==> config.mk <==
export PLATFORM = asap7
export DESIGN_NAME = mu0_control_flat
export DESIGN_NICKNAME = d
export VERILOG_FILES = /design/src/rtl/mu0_control_if.sv /design/src/rtl/mu0_control.sv /design/src/flat_wrapper.sv
export SDC_FILE = /design/constraint.sdc
export NUM_CORES = 1
export LEC_CHECK = 0
export ABC_AREA = 0
export BUFFER_PORTS_ARGS = -buffer_cell BUFx2_ASAP7_75t_R
export CAP_MARGIN = 10
export CELL_PAD_IN_SITES_DETAIL_PLACEMENT = 1
export CELL_PAD_IN_SITES_GLOBAL_PLACEMENT = 1
export CORE_AREA = 1 1 5.1 5.3
export CORNER = TC
export CTS_CLUSTER_SIZE = 14
export DETAILED_ROUTE_END_ITERATION = 16
export DIE_AREA = 0 0 6.1 6.3
export PLACE_DENSITY = 0.68
export SETUP_SLACK_MARGIN = 20.0
export SYNTH_ARGS = -nofsm -noshare
export SYNTH_HDL_FRONTEND = slang
export SYNTH_SLANG_ARGS = --single-unit
==> constraint.sdc <==
# times in ps, capacitances in fF
create_clock -name clk -period 250 [get_ports clk]
set_input_delay 25 -clock clk [delete_from_list [all_inputs] [get_ports clk]]
set_output_delay 25 -clock clk [all_outputs]
set_load 1 [all_outputs]
==> src/rtl/mu0_control_if.sv <==
// ---------------------------------------------------------------------------
// mu0_control_if
// Signal bundle between the MU0 control FSM and its datapath.
//   master modport : control unit (consumes opcode/flags/ready, drives controls)
//   slave  modport : datapath     (drives opcode/flags/ready, consumes controls)
// Signals:
//   F[3:0]     opcode, IR[15:12]
//   N, Z       ACC negative / zero flags
//   mem_ready  memory completes the current Rd/Wr this cycle
//   X_sel      X mux: 0=ACC, 1=PC
//   Y_sel      Y mux: 0=memory data, 1=IR[11:0] zero-extended
//   Addr_sel   address mux: 0=PC, 1=IR[11:0]
//   PC_En, IR_En, Acc_En   register load enables
//   ALU_fs[1:0]  00=Y, 01=X+Y, 10=X+1, 11=X-Y
//   Rd, Wr     memory strobes
//   Halted     high in HALT state
// ---------------------------------------------------------------------------
interface mu0_control_if;
  logic [3:0] F;
  logic       N;
  logic       Z;
  logic       mem_ready;
  logic       X_sel;
  logic       Y_sel;
  logic       Addr_sel;
  logic       PC_En;
  logic       IR_En;
  logic       Acc_En;
  logic [1:0] ALU_fs;
  logic       Rd;
  logic       Wr;
  logic       Halted;

  modport master (
    input  F, N, Z, mem_ready,
    output X_sel, Y_sel, Addr_sel, PC_En, IR_En, Acc_En, ALU_fs, Rd, Wr, Halted
  );

  modport slave (
    output F, N, Z, mem_ready,
    input  X_sel, Y_sel, Addr_sel, PC_En, IR_En, Acc_En, ALU_fs, Rd, Wr, Halted
  );
endinterface

==> src/rtl/mu0_control.sv <==
// ---------------------------------------------------------------------------
// mu0_control
// Control FSM for the MU0 16-bit processor. Sequences FETCH / EXECUTE / HALT
// and decodes the datapath mux selects, register enables, ALU function and
// memory strobes from state, opcode, ACC flags and the memory handshake.
// Ports:
//   clk    rising-edge clock
//   reset  asynchronous, active-high; forces FETCH and zeroes every output
//   bus    mu0_control_if.master (opcode/flags/ready in, controls out)
// Parameter:
//   WAIT_EN  1: honour mem_ready; 0: memory is assumed to complete every cycle
// ---------------------------------------------------------------------------
module mu0_control #(
  parameter bit WAIT_EN = 1'b1
) (
  input  logic          clk,
  input  logic          reset,
  mu0_control_if.master bus
);

  typedef enum logic [1:0] {
    S_FETCH   = 2'b00,
    S_EXECUTE = 2'b01,
    S_HALT    = 2'b10
  } state_t;

  localparam logic [1:0] ALU_Y   = 2'b00;
  localparam logic [1:0] ALU_ADD = 2'b01;
  localparam logic [1:0] ALU_INC = 2'b10;
  localparam logic [1:0] ALU_SUB = 2'b11;

  state_t r_state;
  state_t w_next;
  logic   w_ready;

  // With the handshake disabled every memory access completes in one cycle.
  assign w_ready = WAIT_EN ? bus.mem_ready : 1'b1;

  // NOTE: state registers use non-blocking assignment so every flop samples
  // the pre-edge value of its inputs regardless of process ordering.
  always_ff @(posedge clk or posedge reset) begin
    if (reset) r_state <= S_FETCH;
    else       r_state <= w_next;
  end

  always_comb begin
    // NOTE: every output and the next state get a default before the case so
    // no path leaves a signal unassigned and no latch is inferred.
    bus.X_sel    = 1'b0;
    bus.Y_sel    = 1'b0;
    bus.Addr_sel = 1'b0;
    bus.PC_En    = 1'b0;
    bus.IR_En    = 1'b0;
    bus.Acc_En   = 1'b0;
    bus.ALU_fs   = ALU_Y;
    bus.Rd       = 1'b0;
    bus.Wr       = 1'b0;
    bus.Halted   = 1'b0;
    w_next       = r_state;

    case (r_state)
      S_FETCH: begin
        // Read the instruction at PC while the ALU forms PC+1.
        bus.Rd     = 1'b1;
        bus.X_sel  = 1'b1;
        bus.ALU_fs = ALU_INC;
        bus.IR_En  = w_ready;
        bus.PC_En  = w_ready;
        if (w_ready) w_next = S_EXECUTE;
      end

      S_EXECUTE: begin
        case (bus.F)
          4'h0: begin // LDA
            bus.Addr_sel = 1'b1;
            bus.Rd       = 1'b1;
            bus.ALU_fs   = ALU_Y;
            bus.Acc_En   = w_ready;
            if (w_ready) w_next = S_FETCH;
          end
          4'h1: begin // STA: ACC is routed through X to the write data
            bus.Addr_sel = 1'b1;
            bus.Wr       = 1'b1;
            if (w_ready) w_next = S_FETCH;
          end
          4'h2, 4'h3: begin // ADD / SUB
            bus.Addr_sel = 1'b1;
            bus.Rd       = 1'b1;
            bus.ALU_fs   = (bus.F == 4'h2) ? ALU_ADD : ALU_SUB;
            bus.Acc_En   = w_ready;
            if (w_ready) w_next = S_FETCH;
          end
          4'h4, 4'h5, 4'h6: begin // JMP / JGE / JNE: target is IR[11:0]
            bus.Y_sel  = 1'b1;
            bus.ALU_fs = ALU_Y;
            case (bus.F)
              4'h4:    bus.PC_En = 1'b1;
              4'h5:    bus.PC_En = ~bus.N;
              default: bus.PC_En = ~bus.Z;
            endcase
            w_next = S_FETCH;
          end
          default: w_next = S_HALT; // STP and all unused opcodes
        endcase
      end

      S_HALT: bus.Halted = 1'b1;

      default: w_next = S_FETCH;
    endcase

    // Reset silences the datapath combinationally, even mid-cycle.
    if (reset) begin
      bus.X_sel    = 1'b0;
      bus.Y_sel    = 1'b0;
      bus.Addr_sel = 1'b0;
      bus.PC_En    = 1'b0;
      bus.IR_En    = 1'b0;
      bus.Acc_En   = 1'b0;
      bus.ALU_fs   = ALU_Y;
      bus.Rd       = 1'b0;
      bus.Wr       = 1'b0;
      bus.Halted   = 1'b0;
      w_next       = S_FETCH;
    end
  end

endmodule

==> src/flat_wrapper.sv <==
// flat-port wrapper written by rule: the top's interface ports become plain ports
module mu0_control_flat 
#(
  parameter bit WAIT_EN = 1'b1
)
  (clk, reset, bus_F, bus_N, bus_Z, bus_mem_ready, bus_X_sel, bus_Y_sel, bus_Addr_sel, bus_PC_En, bus_IR_En, bus_Acc_En, bus_ALU_fs, bus_Rd, bus_Wr, bus_Halted);
  mu0_control_if bus_i ();
  input  logic clk;
  input  logic reset;
  input wire logic [$bits(bus_i.F)-1:0] bus_F;
  input wire logic [$bits(bus_i.N)-1:0] bus_N;
  input wire logic [$bits(bus_i.Z)-1:0] bus_Z;
  input wire logic [$bits(bus_i.mem_ready)-1:0] bus_mem_ready;
  output wire logic [$bits(bus_i.X_sel)-1:0] bus_X_sel;
  output wire logic [$bits(bus_i.Y_sel)-1:0] bus_Y_sel;
  output wire logic [$bits(bus_i.Addr_sel)-1:0] bus_Addr_sel;
  output wire logic [$bits(bus_i.PC_En)-1:0] bus_PC_En;
  output wire logic [$bits(bus_i.IR_En)-1:0] bus_IR_En;
  output wire logic [$bits(bus_i.Acc_En)-1:0] bus_Acc_En;
  output wire logic [$bits(bus_i.ALU_fs)-1:0] bus_ALU_fs;
  output wire logic [$bits(bus_i.Rd)-1:0] bus_Rd;
  output wire logic [$bits(bus_i.Wr)-1:0] bus_Wr;
  output wire logic [$bits(bus_i.Halted)-1:0] bus_Halted;
  assign bus_i.F = bus_F;
  assign bus_i.N = bus_N;
  assign bus_i.Z = bus_Z;
  assign bus_i.mem_ready = bus_mem_ready;
  assign bus_X_sel = bus_i.X_sel;
  assign bus_Y_sel = bus_i.Y_sel;
  assign bus_Addr_sel = bus_i.Addr_sel;
  assign bus_PC_En = bus_i.PC_En;
  assign bus_IR_En = bus_i.IR_En;
  assign bus_Acc_En = bus_i.Acc_En;
  assign bus_ALU_fs = bus_i.ALU_fs;
  assign bus_Rd = bus_i.Rd;
  assign bus_Wr = bus_i.Wr;
  assign bus_Halted = bus_i.Halted;
  mu0_control #(.WAIT_EN(WAIT_EN)) u_core (.clk(clk), .reset(reset), .bus(bus_i));
endmodule
==> results by group, run 1 <==
Status
  • Run status: complete, no violations

Placed design
  • Final GP Congestion: 0.482
  • IO Port Bufs: 19
  • Post-DP HPWL: 88.9 microns
  • DP Cell Count: 85

Worst setup path
  • Slowest CP cell: DFFASRHQNx1
  • Arrival time worst endpoint: 220 ps
  • Startpoint Class: flip-flop
  • Crit end category: primary output
  • Buf/Inv on CP: 2
  • CP required: 225 ps
  • WS Path Type: flip-flop to primary output
  • Slowest cell delay on critical path: 66 ps
  • Critical path cell sequence: INVx3 > AND3x1 > AND4x2 > AO32x2 > BUFx3
  • Max FO, Critical Path: 2
  • Critical path's top delay family: flip-flops

Synthesis
  • Cell count after synthesis: 36
  • Area leader, netlist: DFFASRHQNx1
  • Area share of the largest cell type after synthesis: 20.9%
  • Cell variety after synth: 19
  • Total number of yosys warnings: 1
  • Seq/Total Area, Yosys: 20.9%
  • Ranking of synthesized cells by area: DFFASRHQNx1 21%, AO21x1 9.6%, INVx1 8.4%
  • Post-Syn Area: 3.63 sq um
  • Synthesized flop and latch total: 2
  • Syn avg cell area: 0.101 sq um

Timing
  • Fmax: 4090 MHz
  • Final period utilization: 97.8%
  • Final Hold Viols: 0
  • Final setup viols: 0
  • RSZ-0062 raised after global routing: yes
  • Final min period: 245 ps
  • Clock skew: 0.827 ps
  • Slew Limit Headroom: 87.0%
  • Least-Margin Pin Slew: 41.6 ps
  • Slew Limit Fails: 0
  • Setup_tns: 0 ps

Clocking
  • Htree depth: 1
  • TritonCTS Buffers: 3
  • Clock Sinks: 2
  • CTS tree: built
  • CTS Root Cell: BUFx2
  • Max Buffers Root-to-Sink: 2
  • Clock Pin Slew Worst Setup and Hold Paths: 7 ps
  • Clock Latency Late Sink: 33 ps

Pwr
  • P per Cell Area: 6660 mW/mm^2
  • Max VDD drop: 1400 uV
  • Post-layout total power: 0.0441 mW
  • Leakage power: 5.88 nW

Die
  • Initial Util: 22.1%
  • Die Ht: 6.30 microns
  • Standard-cell rows: 15
  • Die width: 6.10 microns
  • Die area: 38.4 sq um
  • Core footprint: 16.4 sq um
  • Ports: 20

Cells and area
  • Top reg by flops: u_core.r_state
  • Antenna fix cells: 0
  • Largest regs: u_core.r_state: 2 flops
  • Largest register FFs: 2
  • Final nets: 73
  • Share of layout cells above drive strength 1: 62.9%
  • Final Util: 40.4%
  • Fin cells: 92
  • P&R area growth vs syn: 82.4%

Routing
  • DR top layer: M5
  • Post-route ant nets: 0
  • Length of routed M3 wiring: 38 microns
  • DR WL M4: 19 microns
  • Via Count: 415
  • Routed len/inst: 1.17 microns
  • DRC viols: 0
  • DRT Pass-1 Iters: 2
  • Initial DRC Count: 10
  • M2 wire length: 45 microns
  • Total wire length: 108 microns
  • Vias per cell: 4.51

Global route
  • Overflow left after global routing: 0
  • Pin count of the biggest net entering global routing: 9
  • Vias in the first global route: 434
  • GR Util All Layers: 3.91%
  • First-pass GRT wire length: 181 microns

Flow run
  • # Max-Cap Violations: 0

Hold path
  • Hold crit path type: input port to asynchronous set/reset pin
==> power breakdown <==
part,total [mW],internal [mW],switching [mW]
Sequential,0.00775,0.00704,0.000717
Combinational,0.0193,0.0109,0.00838
Clock,0.0170,0.0119,0.00509
==> final cells by class <==
| cell class | instances | area, sq um |
|---|---|---|
| Fill cell | 130 | 9.78 |
| Multi-Input combinational cell | 22 | 2.33 |
| Timing Repair Buffer | 24 | 1.88 |
| Tap cell | 30 | 0.875 |
| Sequential cell | 2 | 0.758 |
| Inverter | 9 | 0.467 |
| Clock buffer | 3 | 0.219 |
| Tie cell | 2 | 0.0875 |
==> metal layers <==
layer | GRT usage [%] | vias to the layer above
M6 | 0 | 0
M1 | - | 169
M3 | 5.29 | 27
M2 | 8.30 | 211
M7 | 0 | -
M5 | 2.61 | 0
M4 | 3.78 | 8
==> worst reg2reg max path: stages (launching register included) <==
cell	delay, ps
DFFASRHQNx1	67
AND4x2	49
AND2x4	23
AO21x1	18
==> what timing repair did <==
item	CTS	global route
hold buffers	1	0
endpoints found under the setup margin	6	6
pin swaps	5	3
resized for setup	5	3
setup buffers	2	1
endpoints found under the hold margin	2	0
==> synthesized netlist by cell type (all sizes together) <==
cell type,number
OA21,1
OA211,1
AND2,3
AO32,1
AO21,4
INV,9
TIEHI,1
AND3,4
OR3,3
DFFASRHQN,2
BUF,2
AND4,3
NAND2,2
==> placed cells by master, fill, tap and decap left out, types with 2 or more instances in the layout <==
cell         synthesis  final
BUFx2                1     18
BUFx3                1      9
INVx1                7      7
AO21x1               4      4
OR3x1                3      3
AND4x2               1      2
AND2x4               2      2
AND3x1               3      2
NAND2x1              2      2
DFFASRHQNx1          2      2
TIEHIx1              1      2
==> kinds of logic (layout without fill, tap and decap cells) <==
| logic type | after synthesis | count (layout) | synth area share (%) |
|---|---|---|---|
| DFF | 2 | 2 | 20.9 |
| and+or+nand+nor | 15 | 15 | 41.4 |
| buffers and inverters | 11 | 36 | 17.3 |
| other | 1 | 2 | 1.20 |
| AOI/OAI and AO/OA | 7 | 7 | 19.3 |
==> through the flow <==
step / area (sq um) / hold WS, ps / worst slack, ps
3_3_place_gp: 5.86 / 28.9 / 32.5
4_1_cts: 6.40 / 10.7 / 5.13
6_report: 6.62 / 11.0 / 5.41
5_1_grt: 6.62 / 10.3 / -1.12
3_5_place_dp: 5.86 / 28.9 / 31.5
2_1_floorplan: 3.67 / 7.33 / 43.9
==> path summary, 6_finish.rpt <==
kind,start,end,slack [ps],depth (start not counted)
min reg2reg,u_core.r_state[0],u_core.r_state[1],93,3
max reg2reg,u_core.r_state[1],u_core.r_state[0],76,3
min,reset,u_core.r_state[1],11,3
max,u_core.r_state[0],bus_PC_En,5,5
min in group clk,bus_mem_ready,u_core.r_state[0],27,3
max in group asynchronous,reset,u_core.r_state[0],223,3
Power figures use the tool's default switching activity.
==> run 2, diff against run 1 <==
- ABC_AREA: 0 -> 1
- CORE_AREA: 1 1 5.1 5.3 -> 1.2 1.2 5.3 5.5
- DIE_AREA: 0 0 6.1 6.3 -> 0 0 6.5 6.7
==> results by group, run 2 <==
Routing
  • Total wire length: 97 microns
  • Vias per cell: 4.00
  • Routed len/inst: 1.07 microns
  • Initial DRC Count: 8
  • DRC viols: 0
  • Via Count: 364
  • Post-route ant nets: 0
  • DRT Pass-1 Iters: 2

Worst setup path
  • Critical path cell sequence: BUFx3 > AND3x2 > NAND2x2 > OAI21x1 > BUFx2
  • Startpoint Class: flip-flop
  • Arrival time worst endpoint: 196 ps
  • Max FO, Critical Path: 4
  • Slowest CP cell: DFFASRHQNx1
  • Critical path's top delay family: flip-flops
  • Crit end category: primary output
  • Slowest cell delay on critical path: 62 ps
  • Buf/Inv on CP: 2
  • CP required: 225 ps
  • WS Path Type: flip-flop to primary output

Synthesis
  • Cell count after synthesis: 34
  • Post-synthesis compound-gate area fraction: 19.0%
  • Total number of yosys warnings: 1
  • Ys flop type: DFFASRHQNx1
  • Ranking of synthesized cells by area: DFFASRHQNx1 20%, NOR2x1 9.1%, NAND3x1 8.4%
  • Seq/Total Area, Yosys: 19.8%
  • Area leader, netlist: DFFASRHQNx1
  • Synthesized flop and latch total: 2
  • Simple-Gate Fraction of Synth Area: 47.9%
  • Area share of the largest cell type after synthesis: 19.8%
  • XOR/XNOR share of the synthesized area: 0%
  • Post-synth ARST share: 100%
  • Post-Syn Area: 3.84 sq um
  • Largest family of logic cells by synthesized area: simple AND/OR/NAND/NOR gates
  • Post-synth top cells: 4 x INVx1, 4 x NOR2x1, 3 x AND3x1, 3 x AO21x2
  • Syn avg cell area: 0.113 sq um
  • Cell variety after synth: 18
  • Adder-Cell Fraction of Synth Area: 0%

Timing
  • Setup_tns: 0 ps
  • Final min period: 221 ps
  • RSZ-0062 raised after global routing: no
  • Final hold slack: 10.3 ps
  • Final period utilization: 88.3%
  • Slew Limit Headroom: 84.8%
  • Least-Margin Pin Slew: 48.6 ps
  • Fmax: 4530 MHz
  • Clock skew: 0.857 ps
  • Final Hold Viols: 0
  • Slew Limit Fails: 0
  • Final setup viols: 0

Die
  • Die Ht: 6.70 microns
  • Ports: 20
  • Die area: 43.6 sq um
  • Initial Util: 23.4%
  • Standard-cell rows: 15
  • Core footprint: 16.4 sq um
  • Die width: 6.50 microns

Global route
  • GR Util All Layers: 3.01%
  • Overflow left after global routing: 0
  • Pin count of the biggest net entering global routing: 6
  • Vias in the first global route: 403
  • First-pass GRT wire length: 165 microns

Status
  • Run status: complete, no violations

Flow run
  • # Max-Cap Violations: 0

Clocking
  • Htree depth: 1
  • CTS tree: built
  • Clock Latency Late Sink: 32 ps
  • CTS Root Cell: BUFx2
  • Clock Pin Slew Worst Setup and Hold Paths: 7 ps
  • Max Buffers Root-to-Sink: 2
  • Clock Sinks: 2
  • TritonCTS Buffers: 3

Pwr
  • Switching share of power: 34.3%
  • Power share of the combinational group: 43.3%
  • Share of power burned in registers: 18.1%
  • Internal power: 0.0283 mW
  • Max VDD drop: 1580 uV
  • Leakage power: 5.53 nW
  • P per Cell Area: 6340 mW/mm^2
  • Clk pwr share: 38.6%
  • Sw power: 0.0148 mW

Cells and area
  • Largest regs: u_core.r_state: 2 flops
  • Fillers: 130
  • P&R area growth vs syn: 77.2%
  • Area occupied by multi-input gates: 2.71 sq um
  • Register area: 0.758 sq um
  • Final nets: 72
  • Antenna fix cells: 0
  • Share of layout cells above drive strength 1: 65.6%
  • Commonest non-fill, non-tap cells in the layout: 23 x BUFx2, 4 x NOR2x1, 4 x BUFx3
  • Most common cell after layout, fill and taps aside: BUFx2
  • Top reg by flops: u_core.r_state
  • Largest register FFs: 2

Placed design
  • Final GP Congestion: 0.457
  • Post-DP HPWL: 87.4 microns
  • IO Port Bufs: 19

Hold path
  • Hold crit path type: input port to flip-flop
## run 2: changes by cell type after synthesis, moves of 2 or more
cell     delta
NOR2x1      +4
AO21x1      -3
AO21x2      +3
INVx1       -3
OR3x1       -3
AND2x4      -2
NAND2x2     +2
NAND3x1     +2
OAI21x1     +2
## run 2: cell families after synthesis
group,after synthesis
flip-flops,2
buffers and inverters,7
AND/OR/NAND/NOR,17
other,1
AO/OA/AOI/OAI,7
## run 2: what timing repair did
item / in CTS / in global routing
hold endpoints to repair: 2 / 0
pin swaps: 1 / 2
setup buffers: 2 / 2
endpoints found under the setup margin: 4 / 6
gates resized for setup: 0 / 3
hold buffers: 1 / 0
## run 2: final timing paths
| path | start | endpoint | slack, ps | cells past startpoint |
|---|---|---|---|---|
| worst max register to register | u_core.r_state[1] | u_core.r_state[0] | 66 | 5 |
| max in group asynchronous | reset | u_core.r_state[1] | 216 | 3 |
| worst min-delay path | bus_mem_ready | u_core.r_state[0] | 10 | 2 |
| worst max-delay path | u_core.r_state[1] | bus_PC_En | 29 | 5 |
| worst min register to register | u_core.r_state[1] | u_core.r_state[1] | 96 | 3 |
| min in group asynchronous | reset | u_core.r_state[1] | 17 | 3 |
## run 2: cell type report
class | instances | area share [%]
Inverter | 6 | 4.94
Timing Repair Buffer | 24 | 26.6
Tie cell | 2 | 1.29
Clock buffer | 3 | 3.22
Tap cell | 30 | 12.9
Sequential cell | 2 | 11.2
Multi-Input combinational cell | 24 | 39.9
## run 2: routing by layer
layer,global-route usage (%),vias up,wire [microns]
M4,1.36,10,8
M5,1.85,0,6
M7,0,-,0
M3,5.56,26,42
M6,0,0,0
M1,-,160,-
M2,6.05,168,40
## run 2: through the flow
| step | instance area [sq um] | power [mW] | utilization, % | instances | worst slack (ps) |
|---|---|---|---|---|---|
| final | 6.79 | 0.0431 | 41.4 | 91 | 29.3 |
| after global routing | 6.79 | 0.0455 | 41.4 | 91 | 20.7 |
| after CTS | 6.46 | 0.0420 | 39.4 | 89 | 20.5 |
| after detailed placement | 5.99 | 0.0243 | 36.5 | 83 | 50.6 |
| after global placement | 5.99 | 0.0242 | 36.5 | 83 | 51.0 |
| after floorplan | 3.88 | 0.0184 | - | 35 | 78.4 |
## run 2: worst register-to-register path: stages, from the launching register on
cell	delay, ps
DFFASRHQNx1	60
BUFx3	23
AND3x2	36
NAND2x2	15
BUFx3	21
OAI21x1	7
## run 2: power by group through the flow
stage / Clock (mW) / Combinational [mW] / Sequential [mW]
floorplan: 0 / 0.0108 / 0.00764
global placement: 0 / 0.0165 / 0.00768
detailed placement: 0 / 0.0166 / 0.00771
CTS: 0.0169 / 0.0176 / 0.00756
global route: 0.0177 / 0.0199 / 0.00787
finish: 0.0166 / 0.0187 / 0.00780
==> run 3, diff against run 2 <==
- PLACE_DENSITY: 0.68 -> 0.71
- clock period: 250 -> 200 ps (I/O delays scaled with it)
==> results by group, run 3 (synthesis gave the netlist of run 2 again) <==
Worst setup path
  • Critical path's top delay family: flip-flops
  • Top cell by count, worst path: BUFx3
  • Slowest CP cell: DFFASRHQNx1
  • Startpoint Class: flip-flop
  • Slowest cell delay on critical path: 60 ps
  • CP required: 180 ps
  • Critical path cell sequence: BUFx3 > AND3x2 > NAND2x2 > OAI21x1 > BUFx3
  • Max FO, Critical Path: 4
  • Crit end category: primary output
  • WS Path Type: flip-flop to primary output
  • R2r setup slk: 14 ps
  • Arrival time worst endpoint: 196 ps
  • Buf/Inv on CP: 2

Pwr
  • Power share of the combinational group: 43.2%
  • Sw power: 0.0186 mW
  • Max VDD drop: 2920 uV
  • Switching share of power: 34.5%
  • Post-layout total power: 0.0538 mW
  • Internal power: 0.0352 mW
  • Share of power burned in registers: 18.2%
  • Clk pwr share: 38.6%
  • P per Cell Area: 8000 mW/mm^2
  • Leakage power: 5.60 nW

Routing
  • DRC viols: 0
  • Total wire length: 102 microns
  • Post-route ant nets: 0
  • Vias per cell: 4.27
  • Initial DRC Count: 11
  • Via Count: 380
  • Routed len/inst: 1.15 microns
  • DRT Pass-1 Iters: 2

Timing
  • Final min period: 216 ps
  • Slew Limit Fails: 0
  • RSZ-0062 raised after global routing: yes
  • Least-Margin Pin Slew: 50.7 ps
  • Slew Limit Headroom: 84.1%
  • Final hold slack: 6.27 ps
  • Final period utilization: 108%
  • PnR worst setup slack: -16.4 ps
  • Final Hold Viols: 0
  • Clock skew: 1.19 ps
  • Final setup viols: 9
  • Fmax: 4620 MHz
  • Setup_tns: -96.0 ps

Cells and area
  • Most common cell after layout, fill and taps aside: BUFx2
  • Top reg by flops: u_core.r_state
  • Antenna fix cells: 0
  • P&R area growth vs syn: 75.3%
  • Final nets: 70
  • Largest register FFs: 2
  • Commonest non-fill, non-tap cells in the layout: 16 x BUFx2, 9 x BUFx3, 4 x NOR2x1
  • Largest regs: u_core.r_state: 2 flops
  • Share of layout cells above drive strength 1: 64.4%
  • Fin cells: 89

Clocking
  • CTS Root Cell: BUFx2
  • Clock Latency Late Sink: 32 ps
  • Max Buffers Root-to-Sink: 2
  • TritonCTS Buffers: 3
  • Clock Sinks: 2
  • Htree depth: 1
  • Clock Pin Slew Worst Setup and Hold Paths: 7 ps
  • CTS tree: built

Global route
  • Pin count of the biggest net entering global routing: 6
  • GR Util All Layers: 2.83%
  • Overflow left after global routing: 0
  • First-pass GRT wire length: 152 microns
  • Vias in the first global route: 385

Status
  • Run status: finished with violations
  • Failing checks: negative setup slack

Placed design
  • DP Cell Count: 84
  • Final GP Congestion: 0.446
  • Post-place setup slack: 11.1 ps
  • IO Port Bufs: 19
  • Post-DP HPWL: 90.2 microns

Hold path
  • Hold crit path type: input port to flip-flop

Flow run
  • # Max-Cap Violations: 0

Die
  • Standard-cell rows: 15
  • Die width: 6.50 microns
  • Ports: 20
  • Die area: 43.6 sq um
  • Initial Util: 23.4%
  • Core footprint: 16.4 sq um
  • Die Ht: 6.70 microns
==> run 3: power by group through the flow <==
stage	Clock [mW]	Sequential, mW	Combinational [mW]
after global placement	0	0.00958	0.0211
after detailed placement	0	0.00959	0.0214
final	0.0207	0.00980	0.0232
after CTS	0.0209	0.00950	0.0224
after floorplan	0	0.00955	0.0135
after global routing	0.0215	0.00989	0.0247
==> run 3: cell type report <==
| class | count | area (sq um) |
|---|---|---|
| clock buffers | 3 | 0.219 |
| well taps | 30 | 0.875 |
| flip-flops and latches | 2 | 0.758 |
| fillers | 123 | 9.68 |
| multi-input cells | 24 | 2.71 |
| inverters | 6 | 0.335 |
| repair buffers | 22 | 1.74 |
| tie cells | 2 | 0.0875 |
==> run 3: per-layer routing <==
| layer | wire length, microns | vias up | GRT usage, % |
|---|---|---|---|
| M3 | 48 | 24 | 5.79 |
| M6 | 0 | 0 | 0 |
| M4 | 10 | 10 | 1.55 |
| M2 | 34 | 190 | 4.52 |
| M1 | - | 156 | - |
| M7 | 0 | - | 0 |
| M5 | 10 | 0 | 2.16 |
==> run 3: final timing paths <==
| kind | startpoint | endpoint | cells after the start |
|---|---|---|---|
| setup / recovery | u_core.r_state[1] | bus_PC_En | 5 |
| hold / removal | bus_mem_ready | u_core.r_state[0] | 2 |
| setup reg to reg | u_core.r_state[1] | u_core.r_state[0] | 5 |
| hold reg to reg | u_core.r_state[1] | u_core.r_state[1] | 3 |
| max in group asynchronous | reset | u_core.r_state[1] | 3 |
| min in group asynchronous | reset | u_core.r_state[0] | 3 |
==> run 3: repair_timing <==
item,CTS,global route
hold buffers,1,0
endpoints found under the setup margin,11,11
endpoints found under the hold margin,2,0
resized for setup,8,2
setup buffers,0,1
pin swaps,1,5
==> run 3: stage by stage <==
| stage | utilization (%) | instance area, sq um |
|---|---|---|
| after floorplan | - | 3.88 |
| after global placement | 37.1 | 6.08 |
| after detailed placement | 37.1 | 6.08 |
| after CTS | 39.6 | 6.49 |
| after global routing | 41.0 | 6.72 |
| final | 41.0 | 6.72 |
